--- config.mk ---
export PLATFORM = ihp-sg13g2
export DESIGN_NAME = pixel_addr_gen_flat
export DESIGN_NICKNAME = d
export VERILOG_FILES = /design/src/rtl/img_pkg.sv /design/src/rtl/pixel_addr_gen_if.sv /design/src/rtl/pixel_addr_gen.sv /design/src/flat_wrapper.sv
export SDC_FILE = /design/constraint.sdc
export NUM_CORES = 1
export LEC_CHECK = 0
export ABC_AREA = 0
export BUFFER_PORTS_ARGS = -buffer_cell sg13g2_buf_4
export CAP_MARGIN = 0
export CELL_PAD_IN_SITES_DETAIL_PLACEMENT = 0
export CELL_PAD_IN_SITES_GLOBAL_PLACEMENT = 2
export CORE_UTILIZATION = 25
export DETAILED_ROUTE_END_ITERATION = 7
export GPL_TIMING_DRIVEN = 0
export PLACE_DENSITY_LB_ADDON = 0.1
export SYNTH_ARGS = -nofsm -noshare
export SYNTH_HDL_FRONTEND = slang
export SYNTH_SLANG_ARGS = --single-unit
--- constraint.sdc ---
create_clock -name clk -period 1.6 [get_ports clk]
set_input_delay 0.16 -clock clk [delete_from_list [all_inputs] [get_ports clk]]
set_output_delay 0.16 -clock clk [all_outputs]
set_load 0.02 [all_outputs]
--- src/rtl/img_pkg.sv ---
`default_nettype none
// +--------------------------------------------------------------------------+
// | img_pkg : image geometry, step-select encodings and scan FSM states      |
// | Rev 1.0 : initial release                                                |
// +--------------------------------------------------------------------------+
package img_pkg;

   localparam int IMG_W   = 320;
   localparam int IMG_H   = 240;
   localparam int COORD_W = 10;
   localparam int ADDR_W  = 17;

   typedef enum logic [1:0] {
      STEP_SEL_1   = 2'd0,
      STEP_SEL_2   = 2'd1,
      STEP_SEL_4   = 2'd2,
      STEP_SEL_RSV = 2'd3
   } step_sel_e;

   typedef enum logic [1:0] {
      IDLE = 2'd0,
      RUN  = 2'd1,
      DONE = 2'd2
   } state_e;

   // Reserved code behaves as no decimation.
   function automatic logic [2:0] decode_step(input logic [1:0] sel);
      logic [2:0] step;
      case (sel)
         STEP_SEL_2: step = 3'd2;
         STEP_SEL_4: step = 3'd4;
         default:    step = 3'd1;
      endcase
      return step;
   endfunction

endpackage
`default_nettype wire

--- src/rtl/pixel_addr_gen_if.sv ---
`default_nettype none
// +--------------------------------------------------------------------------+
// | pixel_addr_gen_if : scan control and pixel-coordinate output bundle      |
// | Rev 1.0 : initial release                                                |
// +--------------------------------------------------------------------------+
interface pixel_addr_gen_if #(
   parameter int COORD_W = img_pkg::COORD_W,
   parameter int ADDR_W  = img_pkg::ADDR_W
);
   logic               start;
   logic [1:0]         step_sel;
   logic               en;
   logic               busy;
   logic               valid;
   logic               last;
   logic               done;
   logic [COORD_W-1:0] img_x;
   logic [COORD_W-1:0] img_y;
   logic [ADDR_W-1:0]  address;

   modport master (
      input  start, step_sel, en,
      output busy, valid, last, done, img_x, img_y, address
   );

   modport slave (
      output start, step_sel, en,
      input  busy, valid, last, done, img_x, img_y, address
   );
endinterface
`default_nettype wire

--- src/rtl/pixel_addr_gen.sv ---
`default_nettype none
// +--------------------------------------------------------------------------+
// | pixel_addr_gen : row-major raster address generator with 1/2/4 decimation|
// | Rev 1.0 : initial release                                                |
// +--------------------------------------------------------------------------+
module pixel_addr_gen #(
   parameter int IMG_W   = img_pkg::IMG_W,
   parameter int IMG_H   = img_pkg::IMG_H,
   parameter int COORD_W = img_pkg::COORD_W,
   parameter int ADDR_W  = img_pkg::ADDR_W
) (
   input wire               clk,
   input wire               rst_n,
   pixel_addr_gen_if.master bus
);
   import img_pkg::state_e;
   import img_pkg::IDLE;
   import img_pkg::RUN;
   import img_pkg::DONE;
   import img_pkg::decode_step;

   localparam logic [COORD_W:0]  c_img_w_ext = (COORD_W+1)'(IMG_W);
   localparam logic [COORD_W:0]  c_img_h_ext = (COORD_W+1)'(IMG_H);
   localparam logic [ADDR_W-1:0] c_img_w_adr = ADDR_W'(IMG_W);

   state_e             r_state, w_state_nxt;
   logic [2:0]         r_step, w_step_nxt;
   logic [COORD_W-1:0] r_x, w_x_nxt;
   logic [COORD_W-1:0] r_y, w_y_nxt;
   logic [ADDR_W-1:0]  r_row_base, w_row_base_nxt;
   logic [ADDR_W-1:0]  r_addr, w_addr_nxt;

   logic [COORD_W:0]   w_x_sum;
   logic [COORD_W:0]   w_y_sum;
   logic               w_col_ok;
   logic               w_row_ok;
   logic [ADDR_W-1:0]  w_row_inc;

   // One extra bit keeps the edge-of-image sum from wrapping.
   assign w_x_sum  = (COORD_W+1)'(r_x) + (COORD_W+1)'(r_step);
   assign w_y_sum  = (COORD_W+1)'(r_y) + (COORD_W+1)'(r_step);
   assign w_col_ok = (w_x_sum < c_img_w_ext);
   assign w_row_ok = (w_y_sum < c_img_h_ext);

   always_comb begin
      w_row_inc = c_img_w_adr;
      case (r_step)
         3'd2:    w_row_inc = c_img_w_adr << 1;
         3'd4:    w_row_inc = c_img_w_adr << 2;
         default: w_row_inc = c_img_w_adr;
      endcase
   end

   always_comb begin
      w_state_nxt    = r_state;
      w_step_nxt     = r_step;
      w_x_nxt        = r_x;
      w_y_nxt        = r_y;
      w_row_base_nxt = r_row_base;
      w_addr_nxt     = r_addr;
      case (r_state)
         IDLE: begin
            if (bus.start) begin
               w_step_nxt     = decode_step(bus.step_sel);
               w_x_nxt        = '0;
               w_y_nxt        = '0;
               w_row_base_nxt = '0;
               w_addr_nxt     = '0;
               w_state_nxt    = RUN;
            end
         end
         RUN: begin
            if (bus.en) begin
               if (w_col_ok) begin
                  w_x_nxt    = w_x_sum[COORD_W-1:0];
                  w_addr_nxt = r_addr + ADDR_W'(r_step);
               end else if (w_row_ok) begin
                  w_x_nxt        = '0;
                  w_y_nxt        = w_y_sum[COORD_W-1:0];
                  w_row_base_nxt = r_row_base + w_row_inc;
                  w_addr_nxt     = r_row_base + w_row_inc;
               end else begin
                  w_state_nxt = DONE;
               end
            end
         end
         DONE:    w_state_nxt = IDLE;
         default: w_state_nxt = IDLE;
      endcase
   end

   always_ff @(posedge clk or negedge rst_n) begin
      if (!rst_n) begin
         r_state    <= IDLE;
         r_step     <= 3'd1;
         r_x        <= '0;
         r_y        <= '0;
         r_row_base <= '0;
         r_addr     <= '0;
      end else begin
         r_state    <= w_state_nxt;
         r_step     <= w_step_nxt;
         r_x        <= w_x_nxt;
         r_y        <= w_y_nxt;
         r_row_base <= w_row_base_nxt;
         r_addr     <= w_addr_nxt;
      end
   end

   // Flags decode flopped state only, so no input reaches an output combinationally.
   assign bus.valid   = (r_state == RUN);
   assign bus.busy    = (r_state == RUN);
   assign bus.done    = (r_state == DONE);
   assign bus.last    = (r_state == RUN) && !w_col_ok && !w_row_ok;
   assign bus.img_x   = r_x;
   assign bus.img_y   = r_y;
   assign bus.address = r_addr;

endmodule
`default_nettype wire

--- src/flat_wrapper.sv ---
// flat-port wrapper written by rule: the top's interface ports become plain ports
module pixel_addr_gen_flat import img_pkg::state_e; import img_pkg::IDLE; import img_pkg::RUN; import img_pkg::DONE; import img_pkg::decode_step;
#(
   parameter int IMG_W   = img_pkg::IMG_W,
   parameter int IMG_H   = img_pkg::IMG_H,
   parameter int COORD_W = img_pkg::COORD_W,
   parameter int ADDR_W  = img_pkg::ADDR_W
)
  (clk, rst_n, bus_start, bus_step_sel, bus_en, bus_busy, bus_valid, bus_last, bus_done, bus_img_x, bus_img_y, bus_address);
  pixel_addr_gen_if #(.COORD_W(COORD_W), .ADDR_W(ADDR_W)) bus_i ();
  input wire clk;
  input wire rst_n;
  input wire logic [$bits(bus_i.start)-1:0] bus_start;
  input wire logic [$bits(bus_i.step_sel)-1:0] bus_step_sel;
  input wire logic [$bits(bus_i.en)-1:0] bus_en;
  output wire logic [$bits(bus_i.busy)-1:0] bus_busy;
  output wire logic [$bits(bus_i.valid)-1:0] bus_valid;
  output wire logic [$bits(bus_i.last)-1:0] bus_last;
  output wire logic [$bits(bus_i.done)-1:0] bus_done;
  output wire logic [$bits(bus_i.img_x)-1:0] bus_img_x;
  output wire logic [$bits(bus_i.img_y)-1:0] bus_img_y;
  output wire logic [$bits(bus_i.address)-1:0] bus_address;
  assign bus_i.start = bus_start;
  assign bus_i.step_sel = bus_step_sel;
  assign bus_i.en = bus_en;
  assign bus_busy = bus_i.busy;
  assign bus_valid = bus_i.valid;
  assign bus_last = bus_i.last;
  assign bus_done = bus_i.done;
  assign bus_img_x = bus_i.img_x;
  assign bus_img_y = bus_i.img_y;
  assign bus_address = bus_i.address;
  pixel_addr_gen #(.IMG_W(IMG_W), .IMG_H(IMG_H), .COORD_W(COORD_W), .ADDR_W(ADDR_W)) u_core (.clk(clk), .rst_n(rst_n), .bus(bus_i));
endmodule
--- ihp-sg13g2_excerpts/config.mk ---
# From ihp-sg13g2/config.mk (excerpt)
# A value set with ?= is a default, which the design's own settings replace.
export DONT_USE_CELLS += \
sg13g2_lgcp_1 \
sg13g2_sighold \
sg13g2_slgcp_1 \
sg13g2_dfrbp_2
export MIN_ROUTING_LAYER    ?= Metal2
export MAX_ROUTING_LAYER    ?= Metal5
--- ihp-sg13g2_excerpts/tech.lef ---
# From ihp-sg13g2/lef/sg13g2_tech.lef (excerpt)
LAYER Metal1
  TYPE ROUTING ;
  DIRECTION HORIZONTAL ;
  PITCH 0.42 ;
  WIDTH 0.16 ;
END Metal1
LAYER Metal2
  TYPE ROUTING ;
  DIRECTION VERTICAL ;
  PITCH 0.48 ;
  WIDTH 0.20 ;
END Metal2
LAYER Metal3
  TYPE ROUTING ;
  DIRECTION HORIZONTAL ;
  PITCH 0.42 ;
  WIDTH 0.20 ;
END Metal3
LAYER Metal4
  TYPE ROUTING ;
  DIRECTION VERTICAL ;
  PITCH 0.48 ;
  WIDTH 0.20 ;
END Metal4
LAYER Metal5
  TYPE ROUTING ;
  DIRECTION HORIZONTAL ;
  PITCH 0.42 ;
  WIDTH 0.20 ;
END Metal5
# From ihp-sg13g2/lef/sg13g2_stdcell.lef (excerpt)
SITE CoreSite
  CLASS CORE ;
  SIZE 0.48 BY 3.78 ;
END CoreSite
--- ihp-sg13g2_excerpts/setRC.tcl ---
# From ihp-sg13g2/setRC.tcl (excerpt)
# kohm/um and pF/um, for estimates until the routed wires are extracted.
set_layer_rc -layer Metal2 -resistance 2.53519E-03 -capacitance 1.69121E-04
set_layer_rc -layer Metal3 -resistance 1.54329E-03 -capacitance 1.82832E-04
set_layer_rc -layer Metal4 -resistance 6.31424E-04 -capacitance 1.66454E-04
set_layer_rc -layer Metal5 -resistance 6.84051E-04 -capacitance 8.57431E-05
set_wire_rc -signal -resistance 2.07259E-03 -capacitance 1.73072E-04
set_wire_rc -clock -resistance 2.48603E-03 -capacitance 1.44812E-04
--- ihp-sg13g2_excerpts/cells.lib ---
/* Excerpt of the cell library that the flow read, with its values unchanged. It holds, for a
   selection of cell families, the type with the most instances after synthesis of run 1. It also
   covers part of the worst setup path after synthesis of run 1. Some of that path's arcs have their
   delay table, in full. Where several tables fit an arc's edges, the slowest sets its delay; tables
   that set no delay on this path are left out. Further tables are examples, with their first few
   index points only. Everything else is left out. */
/* ihp-sg13g2/lib/sg13g2_stdcell_typ_1p20V_25C.lib */
library (sg13g2_stdcell_typ_1p20V_25C) {
  delay_model : table_lookup;
  capacitive_load_unit (1,pf);
  leakage_power_unit : "1pW";
  time_unit : "1ns";
  voltage_unit : "1V";
  input_threshold_pct_fall : 50;
  input_threshold_pct_rise : 50;
  nom_temperature : 25;
  nom_voltage : 1.2;
  output_threshold_pct_fall : 50;
  output_threshold_pct_rise : 50;
  slew_lower_threshold_pct_fall : 20;
  slew_lower_threshold_pct_rise : 20;
  slew_upper_threshold_pct_fall : 80;
  slew_upper_threshold_pct_rise : 80;
  operating_conditions (sg13g2_stdcell_typ_1p20V_25C) {
    process : 1;
    temperature : 25;
    voltage : 1.2;
  }
  lu_table_template (TIMING_DELAY_7x7ds1) {
    variable_1 : input_net_transition;
    variable_2 : total_output_net_capacitance;
  }
  power_lut_template (passive_POWER_7x1ds1) {
    variable_1 : input_transition_time;
  }
  cell (sg13g2_a21oi_1) {
    area : 9.072;
    cell_leakage_power : 114.477;
    pin (Y) {
      direction : "output";
      function : "!((A1*A2)+B1)";
    }
    pin (A1) {
      direction : "input";
      capacitance : 0.00301392;
      rise_capacitance : 0.00298592;
      fall_capacitance : 0.00304192;
    }
    pin (A2) {
      direction : "input";
      capacitance : 0.00304949;
      rise_capacitance : 0.00309582;
      fall_capacitance : 0.00300316;
    }
    pin (B1) {
      direction : "input";
      capacitance : 0.00287829;
      rise_capacitance : 0.0029488;
      fall_capacitance : 0.00280779;
    }
  }
  cell (sg13g2_dfrbpq_1) {
    area : 48.9888;
    cell_leakage_power : 510.516;
    pin (Q) {
      direction : "output";
      function : "IQ";
      timing () {
        related_pin : "CLK";
        timing_sense : non_unate;
        timing_type : rising_edge;
        cell_rise (TIMING_DELAY_7x7ds1) {
          index_1 ("0.0186, 0.0966, 0.174, 0.3294, 0.6408, 1.263, 2.5074");
          index_2 ("0.001, 0.0234, 0.039, 0.0648, 0.108, 0.18, 0.3");
          values ( \
            "0.156312, 0.221556, 0.264872, 0.336742, 0.456284, 0.655461, 0.98727", \
            "0.193883, 0.259702, 0.303134, 0.374646, 0.494267, 0.693571, 1.02603", \
            "0.219552, 0.28525, 0.328671, 0.400172, 0.519756, 0.718981, 1.05283", \
            "0.258003, 0.323679, 0.367198, 0.438686, 0.558207, 0.75734, 1.0894", \
            "0.313349, 0.378983, 0.422406, 0.494019, 0.613563, 0.812697, 1.14462", \
            "0.389671, 0.455303, 0.498808, 0.570266, 0.689911, 0.889149, 1.22102", \
            "0.492522, 0.55849, 0.601935, 0.673454, 0.793027, 0.992345, 1.32417" \
          );
        }
      }
    }
    pin (CLK) {
      direction : "input";
      capacitance : 0.00276968;
      rise_capacitance : 0.00296935;
      fall_capacitance : 0.00253673;
      internal_power () {
        rise_power (passive_POWER_7x1ds1) {
          index_1 ("0.0186, 0.0966, 0.174");
          values ( \
            "0.0110468, 0.0106605, 0.0106869" \
          );
        }
      }
    }
    pin (D) {
      direction : "input";
      capacitance : 0.00141962;
      rise_capacitance : 0.00140953;
      fall_capacitance : 0.00142972;
    }
    pin (RESET_B) {
      direction : "input";
      capacitance : 0.00508666;
      rise_capacitance : 0.00509659;
      fall_capacitance : 0.00507838;
    }
    ff (IQ,IQN) {
      clear : "RESET_B'";
      clocked_on : "CLK";
      next_state : "D";
    }
  }
  cell (sg13g2_nand2_1) {
    area : 7.2576;
    cell_leakage_power : 81.2456;
    pin (Y) {
      direction : "output";
      function : "!(A*B)";
    }
    pin (A) {
      direction : "input";
      capacitance : 0.00288593;
      rise_capacitance : 0.00292764;
      fall_capacitance : 0.00284422;
    }
    pin (B) {
      direction : "input";
      capacitance : 0.00297812;
      rise_capacitance : 0.00309603;
      fall_capacitance : 0.0028602;
    }
  }
  cell (sg13g2_nor2_1) {
    area : 7.2576;
    cell_leakage_power : 82.9235;
    pin (Y) {
      direction : "output";
      function : "!(A+B)";
    }
    pin (A) {
      direction : "input";
      capacitance : 0.00304068;
      rise_capacitance : 0.00301218;
      fall_capacitance : 0.00306918;
    }
    pin (B) {
      direction : "input";
      capacitance : 0.00291906;
      rise_capacitance : 0.00299277;
      fall_capacitance : 0.00284534;
    }
  }
  cell (sg13g2_o21ai_1) {
    area : 9.072;
    cell_leakage_power : 126.64;
    pin (Y) {
      direction : "output";
      function : "!((A1+A2)*B1)";
      timing () {
        related_pin : "B1";
        timing_sense : negative_unate;
        timing_type : combinational;
        when : "(!A1 * A2)";
        cell_rise (TIMING_DELAY_7x7ds1) {
          index_1 ("0.0186, 0.0966, 0.174, 0.3294, 0.6408, 1.263, 2.5074");
          index_2 ("0.001, 0.0234, 0.039, 0.0648, 0.108, 0.18, 0.3");
          values ( \
            "0.0262113, 0.103863, 0.156151, 0.242507, 0.386914, 0.627693, 1.0289", \
            "0.049992, 0.147256, 0.200681, 0.287231, 0.43188, 0.672791, 1.0747", \
            "0.0625123, 0.18345, 0.241251, 0.329751, 0.474512, 0.715363, 1.11694", \
            "0.0802571, 0.241576, 0.311932, 0.411152, 0.56194, 0.803997, 1.20556", \
            "0.103777, 0.328262, 0.421662, 0.547293, 0.722422, 0.979961, 1.38616", \
            "0.13537, 0.446501, 0.576663, 0.744918, 0.972709, 1.28196, 1.72688", \
            "0.176977, 0.604649, 0.788552, 1.02673, 1.33513, 1.7471, 2.29607" \
          );
        }
      }
    }
    pin (A1) {
      direction : "input";
      capacitance : 0.00337155;
      rise_capacitance : 0.00346418;
      fall_capacitance : 0.00327892;
    }
    pin (A2) {
      direction : "input";
      capacitance : 0.0033406;
      rise_capacitance : 0.00352754;
      fall_capacitance : 0.00315366;
    }
    pin (B1) {
      direction : "input";
      capacitance : 0.00320963;
      rise_capacitance : 0.00329962;
      fall_capacitance : 0.00311964;
    }
  }
  cell (sg13g2_or2_1) {
    area : 9.072;
    pin (X) {
      direction : "output";
      function : "(A+B)";
      timing () {
        related_pin : "B";
        timing_sense : positive_unate;
        timing_type : combinational;
        cell_rise (TIMING_DELAY_7x7ds1) {
          index_1 ("0.0186, 0.0966, 0.174, 0.3294, 0.6408, 1.263, 2.5074");
          index_2 ("0.001, 0.0234, 0.039, 0.0648, 0.108, 0.18, 0.3");
          values ( \
            "0.0521907, 0.117816, 0.161141, 0.232647, 0.352077, 0.551049, 0.882594", \
            "0.0863646, 0.152687, 0.196159, 0.267878, 0.387377, 0.586647, 0.917926", \
            "0.107793, 0.174958, 0.218268, 0.289655, 0.40913, 0.608383, 0.940146", \
            "0.137422, 0.208057, 0.251153, 0.322367, 0.44155, 0.640166, 0.97187", \
            "0.17784, 0.256269, 0.299015, 0.369789, 0.488455, 0.687615, 1.01918", \
            "0.228646, 0.320902, 0.363674, 0.434384, 0.553135, 0.751489, 1.08225", \
            "0.29044, 0.405485, 0.452266, 0.524548, 0.644337, 0.84397, 1.17449" \
          );
        }
      }
    }
    pin (A) {
      direction : "input";
      capacitance : 0.00246875;
      rise_capacitance : 0.0024593;
      fall_capacitance : 0.00247819;
    }
    pin (B) {
      direction : "input";
      capacitance : 0.00229712;
      rise_capacitance : 0.00234896;
      fall_capacitance : 0.00224527;
    }
  }
}
# --- Use of the excerpt's cells after synthesis of run 1 ---
synth_cell_usage:
  columns: ["cell", "count", "total_area_um2"]
  rows:
  - ["o21ai_1", 54, 489.9]
  - ["dfrbpq_1", 52, 2547.4]
  - ["nand2_1", 37, 268.5]
  - ["a21oi_1", 33, 299.4]
  - ["nor2_1", 32, 232.2]
  - ["or2_1", 5, 45.4]
  - ["other types (27)", 222, 2427.4]
  - ["total", 435, 6310.2]

# --- Cell delays on the worst setup path before layout of run 1 ---
# OpenSTA, ideal clock, no wires.
synth_launch:
  path_kind: "register to register"
  launch_clock_arrival_ns: 0.0000
synth_arcs:
  columns: ["cell", "pins", "edge_in_out", "in_slew_ns", "fanout", "output_load_pF", "cell_delay_ns", "t_out_ns"]
  rows:
  - ["dfrbpq_1", "CLK -> Q", "rise -> rise", 0.0000, 5, 0.0315, 0.2348, 0.2348]
  - ["or2_1", "B -> X", "rise -> rise", 0.1354, 1, 0.0039, 0.1056, 0.3405]
  - ["buf_4", "A -> X", "rise -> rise", 0.0306, 6, 0.0187, 0.0918, 0.4322]
  - ["nand4_1", "D -> Y", "rise -> fall", 0.0364, 3, 0.0090, 0.1523, 0.5846]
  - ["o21ai_1", "A2 -> Y", "fall -> rise", 0.1515, 4, 0.0124, 0.1914, 0.7760]
  - ["nand4_1", "D -> Y", "rise -> fall", 0.1705, 1, 0.0036, 0.1469, 0.9229]
  - ["buf_4", "A -> X", "fall -> fall", 0.0876, 6, 0.0234, 0.1113, 1.0341]
  - ["buf_4", "A -> X", "fall -> fall", 0.0347, 10, 0.0310, 0.0911, 1.1252]
  - ["or4_1", "C -> X", "fall -> fall", 0.0387, 1, 0.0028, 0.1797, 1.3049]
  - ["a21o_1", "A2 -> X", "fall -> fall", 0.0414, 1, 0.0031, 0.1158, 1.4207]
  - ["o21ai_1", "B1 -> Y", "fall -> rise", 0.0282, 1, 0.0014, 0.0306, 1.4513]
synth_path_end:
  arrival_ns: 1.4513
  t_required_ns: 1.4702
  setup_slack_ns: 0.0189

==> results of run 1 <==
## power by group through the flow
| stage | clock network, mW | registers [mW] | logic (mW) |
|---|---|---|---|
| 4_1_cts | 0.823 | 2.11 | 0.939 |
| 2_1_floorplan | 0 | 2.18 | 0.379 |
| 3_3_place_gp | 0 | 2.13 | 0.792 |
| 5_1_grt | 0.873 | 2.14 | 1.05 |
| 3_5_place_dp | 0 | 2.13 | 0.809 |
| 6_report | 0.795 | 2.12 | 0.956 |
## metal layers
metal | wire, um | up-vias
Metal1 | - | 1862
Metal3 | 8110 | 36
Metal4 | 125 | 2
Metal5 | 34 | -
Metal2 | 10400 | 1675
## logic make-up after synthesis
logic type	Yosys count	share of synthesized area
compound gates	120	0.191
xor+xnor	25	0.0575
buf+inv	57	0.0771
flops	52	0.404
mux	6	0.0173
other cells	1	0.00115
simple gates	174	0.253
## flip-flops by register name, indices dropped and copies added (netlist names)
register / flops
u_core.bus.address: 17
u_core.bus.img_x: 9
u_core.bus.img_y: 10
u_core.r_step: 3
u_core.r_row_base: 11
u_core.r_state: 2
## critical path, cell delays in order, from the launching register on
cell      delay [ps]
dfrbpq_1         180
buf_8             80
buf_16            70
nand2b_2         100
o21ai_1          140
nand4_1          140
buf_2            120
a221oi_1         130
buf_2            140
nand2b_1          90
buf_8             90
buf_16            70
or3_1             80
a21oi_1           60
## stage by stage
stage | setup WS, ps | cells | hold slack (ps)
floorplan | 18.9 | 435 | 257
global placement | -315 | 480 | 293
detailed placement | -645 | 508 | 296
CTS | -50.4 | 576 | 165
global route | -119 | 592 | 173
finish | -26.0 | 592 | 183
## cells in the mapped netlist (all sizes together), types with 9 or more instances
master	n	area, um^2
xnor2	19	276
nor3	14	127
buf	32	350
nand2	37	269
a21o	20	254
inv	25	136
nand4	20	218
nand3	12	109
a21oi	34	314
nand2b	10	96.2
and2	9	81.6
dfrbpq	52	2550
o21ai	54	490
nor2	33	243
## cell type report
type / count / area [um^2] / area share
multi-input combinational: 325 / 3510 / 0.396
tie: 1 / 7.26 / 0.000819
clock inverter: 4 / 21.8 / 0.00246
buffer: 28 / 359 / 0.0405
timing repair buffer: 148 / 2060 / 0.232
inverter: 25 / 143 / 0.0162
sequential: 52 / 2550 / 0.288
clock buffer: 9 / 212 / 0.0240
## path summary, 6_finish.rpt
path	startpoint	endpoint	slack [ps]	cells after the start
min	bus_start	u_core.r_state[0]	180	3
max reg2reg	u_core.r_step[0]	u_core.bus.img_x[4]	-30	13
min reg2reg	u_core.bus.address[12]	u_core.bus.address[12]	310	2
min in group asynchronous	rst_n	u_core.bus.address[10]	600	3
max in group asynchronous	rst_n	u_core.bus.img_y[4]	630	4
max	u_core.r_step[0]	u_core.bus.img_x[4]	-30	13
## repair_timing
| item | in CTS | in global routing |
|---|---|---|
| gates resized for setup | 75 | 62 |
| pin swaps | 36 | 43 |
| endpoints found under the setup margin | 50 | 51 |
| hold buffers | 0 | 0 |
| setup buffers | 57 | 26 |
==> results.md, run 1 <==
Floorplanning:
- For this configuration, the core starts out at a cell density of 0.257.
- In this run the vertical extent of the chip is slightly below 200 um.
- The core region is 24500 um^2.
- The number of top-level pins is 47.
- The die boundary width is roughly 190 um.
- The tap cell count is 0.
- The die footprint is about 38000 um^2.
- The site row count is 41.

Placement:
- The count of input and output buffers is 45.
- The detailed placement HPWL is roughly 14000 um.
- The placer's final routability congestion estimate is between 0.4 and 0.5.
- After detailed placement, the total cell area comes to 7170 um^2.

Global route:
- For this run, global-route usage on Metal2 was measured as 0.168.
- The initial antenna violation count is 0.
- In the global route stage, overall resource usage came out at 0.0683.
- The first-pass GRT wire length is approximately 28000 um.
- For this run, global-route usage on Metal4 was measured as 0.
- The largest net degree at the start of global routing is 9.
- The number of global-route vias before repair was between 3000 and 4000.
- The layer flagged by global routing as most heavily used is Metal2.
- The total overflow left after global routing is 0.
- For this run, global-route usage on Metal3 was measured as 0.111.

Worst setup path:
- The worst path required time is between 1500 and 2000 ps.
- The worst setup path is of the flop to flop kind.
- STA puts the critical path data arrival time at 1690 ps.
- The worst setup path is launched from a flop.
- STA classifies the critical path endpoint as a flop.
- The largest fanout on the critical path is 8.

Timing:
- Clock skew on the completed layout was measured at between 5 and 6 ps.
- The setup violation total in the final timing report is 5.
- Setup repair after global routing could not meet its margin everywhere.
- Subtracting the final worst setup slack from the clock period gives around 1600 ps.
- Of the available clock period, the critical path in the final layout requires 1.02.
- The number of max-fanout violations in the final report came to 0.
- Headroom to the max-slew limit came out at 0.859.
- The final number of hold-violating endpoints was 0.
- The number of max-slew violations in the final report is 0.
- The maximum clock rate is between 0.6 and 0.7 GHz.
- Once routing completed, OpenROAD measured the worst setup slack at -26.0 ps.
- For the pin with the worst max-slew slack, the measured transition is 354 ps.
- In the final timing run, aggregate negative setup slack is -49.5 ps.

Cells and area:
- Relative to the synthesized area, the layout overhead comes to 40.4%.
- The end-of-flow core utilization is 0.361.
- In the final layout, the share of cells above drive strength 1 is 0.285.
- The top cell types in the final layout, fill and taps aside, are buf_1, o21ai_1, buf_4.
- The final net count is ~600.
- Once layout is done, the placed cells without fillers occupy approximately 9000 um^2.
- The most common library cell in the layout ignoring fill and taps is buf_1.
- The layout has ~1600 filler cells.
- 0 antenna diodes ended up in the layout.

Logic synthesis:
- The mean instance size in the synthesized netlist is 14.5 um^2.
- The synthesized area is 6310 um^2.
- The sequential fraction of the synthesis area is 0.404.
- The synthesized net count is about 440.
- The number of distinct library cell variants in the gate-level netlist after synthesis is 33.
- The prevailing post-synth register cell is dfrbpq_1.
- The number of synthesized register bits is between 50 and 60.
- The synthesis warning total is 1.
- The cell count after synthesis came out at 435.

Pwr:
- The total internal power is about 2.9 mW.
- Of the total power, registers draw 0.547.
- Power spread over the standard cell area amounts to ~440 nW/um^2.
- The maximum VDD drop is about 4800 uV.
- The leakage power total is roughly 1000 nW.
- The fraction of power consumed by the clock network is 0.205.
- The switching share of power is 0.255.
- The share of power burned in combinational logic is 0.247.
- For this design the total switching power over the nets is approximately 990 uW.
- The total power is 3.87 mW.

CTS:
- The H-tree was split into 3 levels.
- Clock-pin slew was measured on the worst setup and hold paths at about 40 ps.
- The CTS tree is built.
- Counting the buffers created by CTS gives 9.
- For the worst-skew pair, the clock arrives at the later sink with an insertion delay of around 190 ps.
- The maximum buffer depth of the clock tree is 2.
- The clock sink count is 52.
- The root buffer cell chosen for the clock tree is buf_8.

Flow run:
- The tool flagged a number of max-cap violations equal to 0.

Detailed routing:
- For this run, design rule violations remaining after detail routing come to 0.
- The final route contains between 3000 and 4000 vias.
- After detailed routing, the number of vias per cell comes to 6.04.
- The remaining number of nets flagged by the antenna check after routing is 0.
- After detailed routing, the average wire length per cell comes to between 30 and 40 um.
- The first detailed-routing pass ran for 4 iterations.
- The wire length reported by the detailed router is between 15000 and 20000 um.
- The DRC marker count from the first detailed-route iteration is ~160.

Status:
- The checks that failed: setup timing.
- The run finished, with violations left.

Worst hold path:
- The path class of the tightest hold or removal check is input pin to flop.
Power figures use the tool's default switching activity.
==> inputs of run 2 (changes only) <==
==> constraint.sdc (replaced) <==
create_clock -name clk -period 1.7 [get_ports clk]
set_input_delay 0.17 -clock clk [delete_from_list [all_inputs] [get_ports clk]]
set_output_delay 0.17 -clock clk [all_outputs]
set_load 0.02 [all_outputs]
==> results.md, run 2 (same netlist as run 1, synthesis figures left out) <==
Status:
- The flow ran to the end, and the final reports show no timing, DRC or antenna violations.

Global route:
- The remaining global-route overflow is 0 (unchanged).
- The initial antenna violation count is 0 (unchanged).
- The largest net degree at the start of global routing is 9 (unchanged).
- The total track usage is 0.0677 (-0.000682).
- The first-pass GRT wire length is 27400 um (-0.88%).
- The number of global-route vias before repair is 3614 (-1.1%).

Worst setup path:
- The logic depth of the worst register-to-register path is 12 (-1).
- The worst setup path is of the flop to flop kind.
- The setup slack on the worst flop-to-flop path is 100 ps (+130 ps).
- The worst register-to-register path begins at u_core.r_state[0].
- The worst path required time is 1770 ps (+110 ps).
- The end of the worst register-to-register path is u_core.bus.address[3].
- The cell with the largest stage delay on the worst path is or4_1.
- The arrival time of data at the critical path endpoint came to 1660 ps (-30 ps).
- The critical path's largest stage delay came to 210 ps (+30 ps).
- The kind of cell with the highest combined delay on the critical path is buffers and inverters.
- The largest fanout on the critical path is 8 (unchanged).
- The critical path goes through buf_2, buf_2, nand2b_1, buf_1, buf_4, a221oi_1, buf_2, buf_8, buf_1, or4_1, xor2_1, nor2_1.
- The worst setup path is captured at a flop.
- In this design, the critical path's most frequently occurring cell is buf_2.
- The total stage count of the critical path is 12 (-1).
- The number of buffer and inverter instances along the worst setup path is 7 (+1).
- The type of origin of the critical path is a flop.

Cells and area:
- The share of layout cells above drive strength 1 was 0.226 (-0.0599).
- In the layout the commonest cells are buf_1, o21ai_1, buf_4.
- The final net count is 567 (-4.9%).
- The flip-flop count of the largest register, all copies and words added is 17 (unchanged).
- The area growth from synthesis to layout is 29.6%.
- The total inserted antenna cells is 0 (unchanged).
- The library cell used most frequently in the layout, excluding fill and tap cells, is buf_1.

Detailed routing:
- The remaining number of nets flagged by the antenna check after routing was 0 (unchanged).
- In this run the top signal layer used is Metal4.
- The routed length on Metal4 came to 461 um (+270%).
- The average wire per standard cell is 32.5 um (+3.3%).
- The length of the first detailed-routing pass in iterations is 4 (unchanged).
- The post-route Metal2 wirelength is 9610 um (-7.3%).
- The Metal3 wirelength from detailed routing is 8250 um (+1.7%).
- The remaining routing DRC violations is 0 (unchanged).
- The detail-routed via count per cell is 6.21 (+2.9%).
- The wire length reported by the detailed router is 18300 um (-1.7%).
- The DRC marker count from the first detailed-route iteration came to 185 (+15%).
- The routed via count was 3497 (-2.2%).

Placement:
- The detailed placement HPWL was 14000 um (unchanged).
- The placer's final routability congestion estimate was 0.468 (unchanged).
- The count of input and output buffers is 45 (unchanged).

CTS:
- The clock slew seen by the registers of the worst setup and hold paths is 40 ps (about the same).
- The number of levels the H-tree was split into is 3 (unchanged).
- The root buffer cell is buf_8.
- The worst-skew pair later-pin latency was 190 ps (about the same).
- The clock sink count is 52 (unchanged).
- The hold-fix buffer count after cts is 0 (unchanged).
- The CTS tree is built.
- The maximum buffer depth of the clock tree was 2 (unchanged).
- The clock buffer count from CTS is 9 (unchanged).

Timing:
- The final number of hold-violating endpoints is 0 (unchanged).
- The setup violation total in the final timing report is 0 (-5).
- The worst-case hold slack was 194 ps (+11.3 ps).
- The clock tree skew after final layout is 4.21 ps (-1.70 ps).
- The fraction of the cycle the final worst path needs is 0.939 (-0.0775).
- Setup repair after global routing left no endpoint under its margin.
- The final period demand of the worst path was 1600 ps (-30.2 ps).
- The number of max-fanout violations in the final report is 0 (unchanged).
- The number of max-slew violations in the final report is 0 (unchanged).
- The slew at the pin closest to its max-slew limit is 445 ps (+91.4 ps).
- The remaining max-slew budget at the tightest pin came to 0.822 (-0.0364).
- The maximum clock rate is 0.627 GHz (+1.9%).

Pwr:
- The total power was 3.57 mW (-7.8%).
- The total power per unit cell area is 436 nW/um^2 (-0.12%).
- The maximum VDD drop is 2330 uV (-51%).
- The leakage power total is 1060 nW (+2.7%).

Worst hold path:
- The hold-critical path depth was 3 (unchanged).
- The start point of the worst hold path is bus_start.
- The endpoint with the worst hold slack is u_core.r_state[0].
- The path category of the worst min-delay check is input pin to flop.

Floorplanning:
- The effective utilization at floorplan was 0.257 (unchanged).
- The die boundary height was 194 um (unchanged).
- The die boundary width came to 194 um (unchanged).
- The number of top-level pins is 47 (unchanged).
- The die footprint is 37600 um^2 (unchanged).
- The core footprint is 24500 um^2 (unchanged).
- The tap cell count is 0 (unchanged).
- The site row count is 41 (unchanged).

Flow run:
- The count of maximum capacitance violations came to 0 (unchanged).
## run 2: per-stage QoR
step	setup WS (ps)	TNS [ps]	util	std cells	cell area [um^2]
after CTS	4.82	0	0.320	553	7850
after global placement	-215	-5290	0.284	480	6960
after global routing	0.367	0	0.333	563	8180
after detailed placement	-545	-17380	0.292	508	7170
final	104	0	0.333	563	8180
after floorplan	119	0	-	435	6310
## run 2: how the worst max path moves through the flow
stage | startpoint | end
final | u_core.r_state[0] | u_core.bus.address[3]
after global routing | u_core.r_state[0] | u_core.bus.address[5]
after CTS | u_core.r_step[0] | bus_last
after detailed placement | u_core.r_step[0] | u_core.bus.address[5]
after global placement | u_core.r_step[2] | u_core.bus.address[11]
after floorplan | u_core.bus.img_x[2] | u_core.bus.img_y[5]
## run 2: layer usage
metal	global-route usage	vias up
Metal3	0.111	62
Metal1	-	1807
Metal2	0.165	1628
Metal4	0	0
Metal5	0	-
## run 2: where the power goes
group	internal, mW	switching, mW
clock network	0.397	0.342
logic	0.409	0.424
registers	1.86	0.134
## run 2: area by class of cell
cell class	count	area, um^2
Clock inverter	4	21.8
Buffer	28	314
Tie cell	1	7.26
Timing Repair Buffer	119	1540
Sequential cell	52	2550
Multi-Input combinational cell	325	3390
Clock buffer	9	212
Inverter	25	142
Fill cell	1682	16400
## run 2: what timing repair did
action,CTS,global route
setup buffers,33,15
endpoints found under the setup margin,50,42
resized for setup,44,39
pin swaps,18,22
## run 2: worst min-delay path, stage by stage
cell and delay (ps):
buf_4 60, o21ai_1 80, nor2_1 30
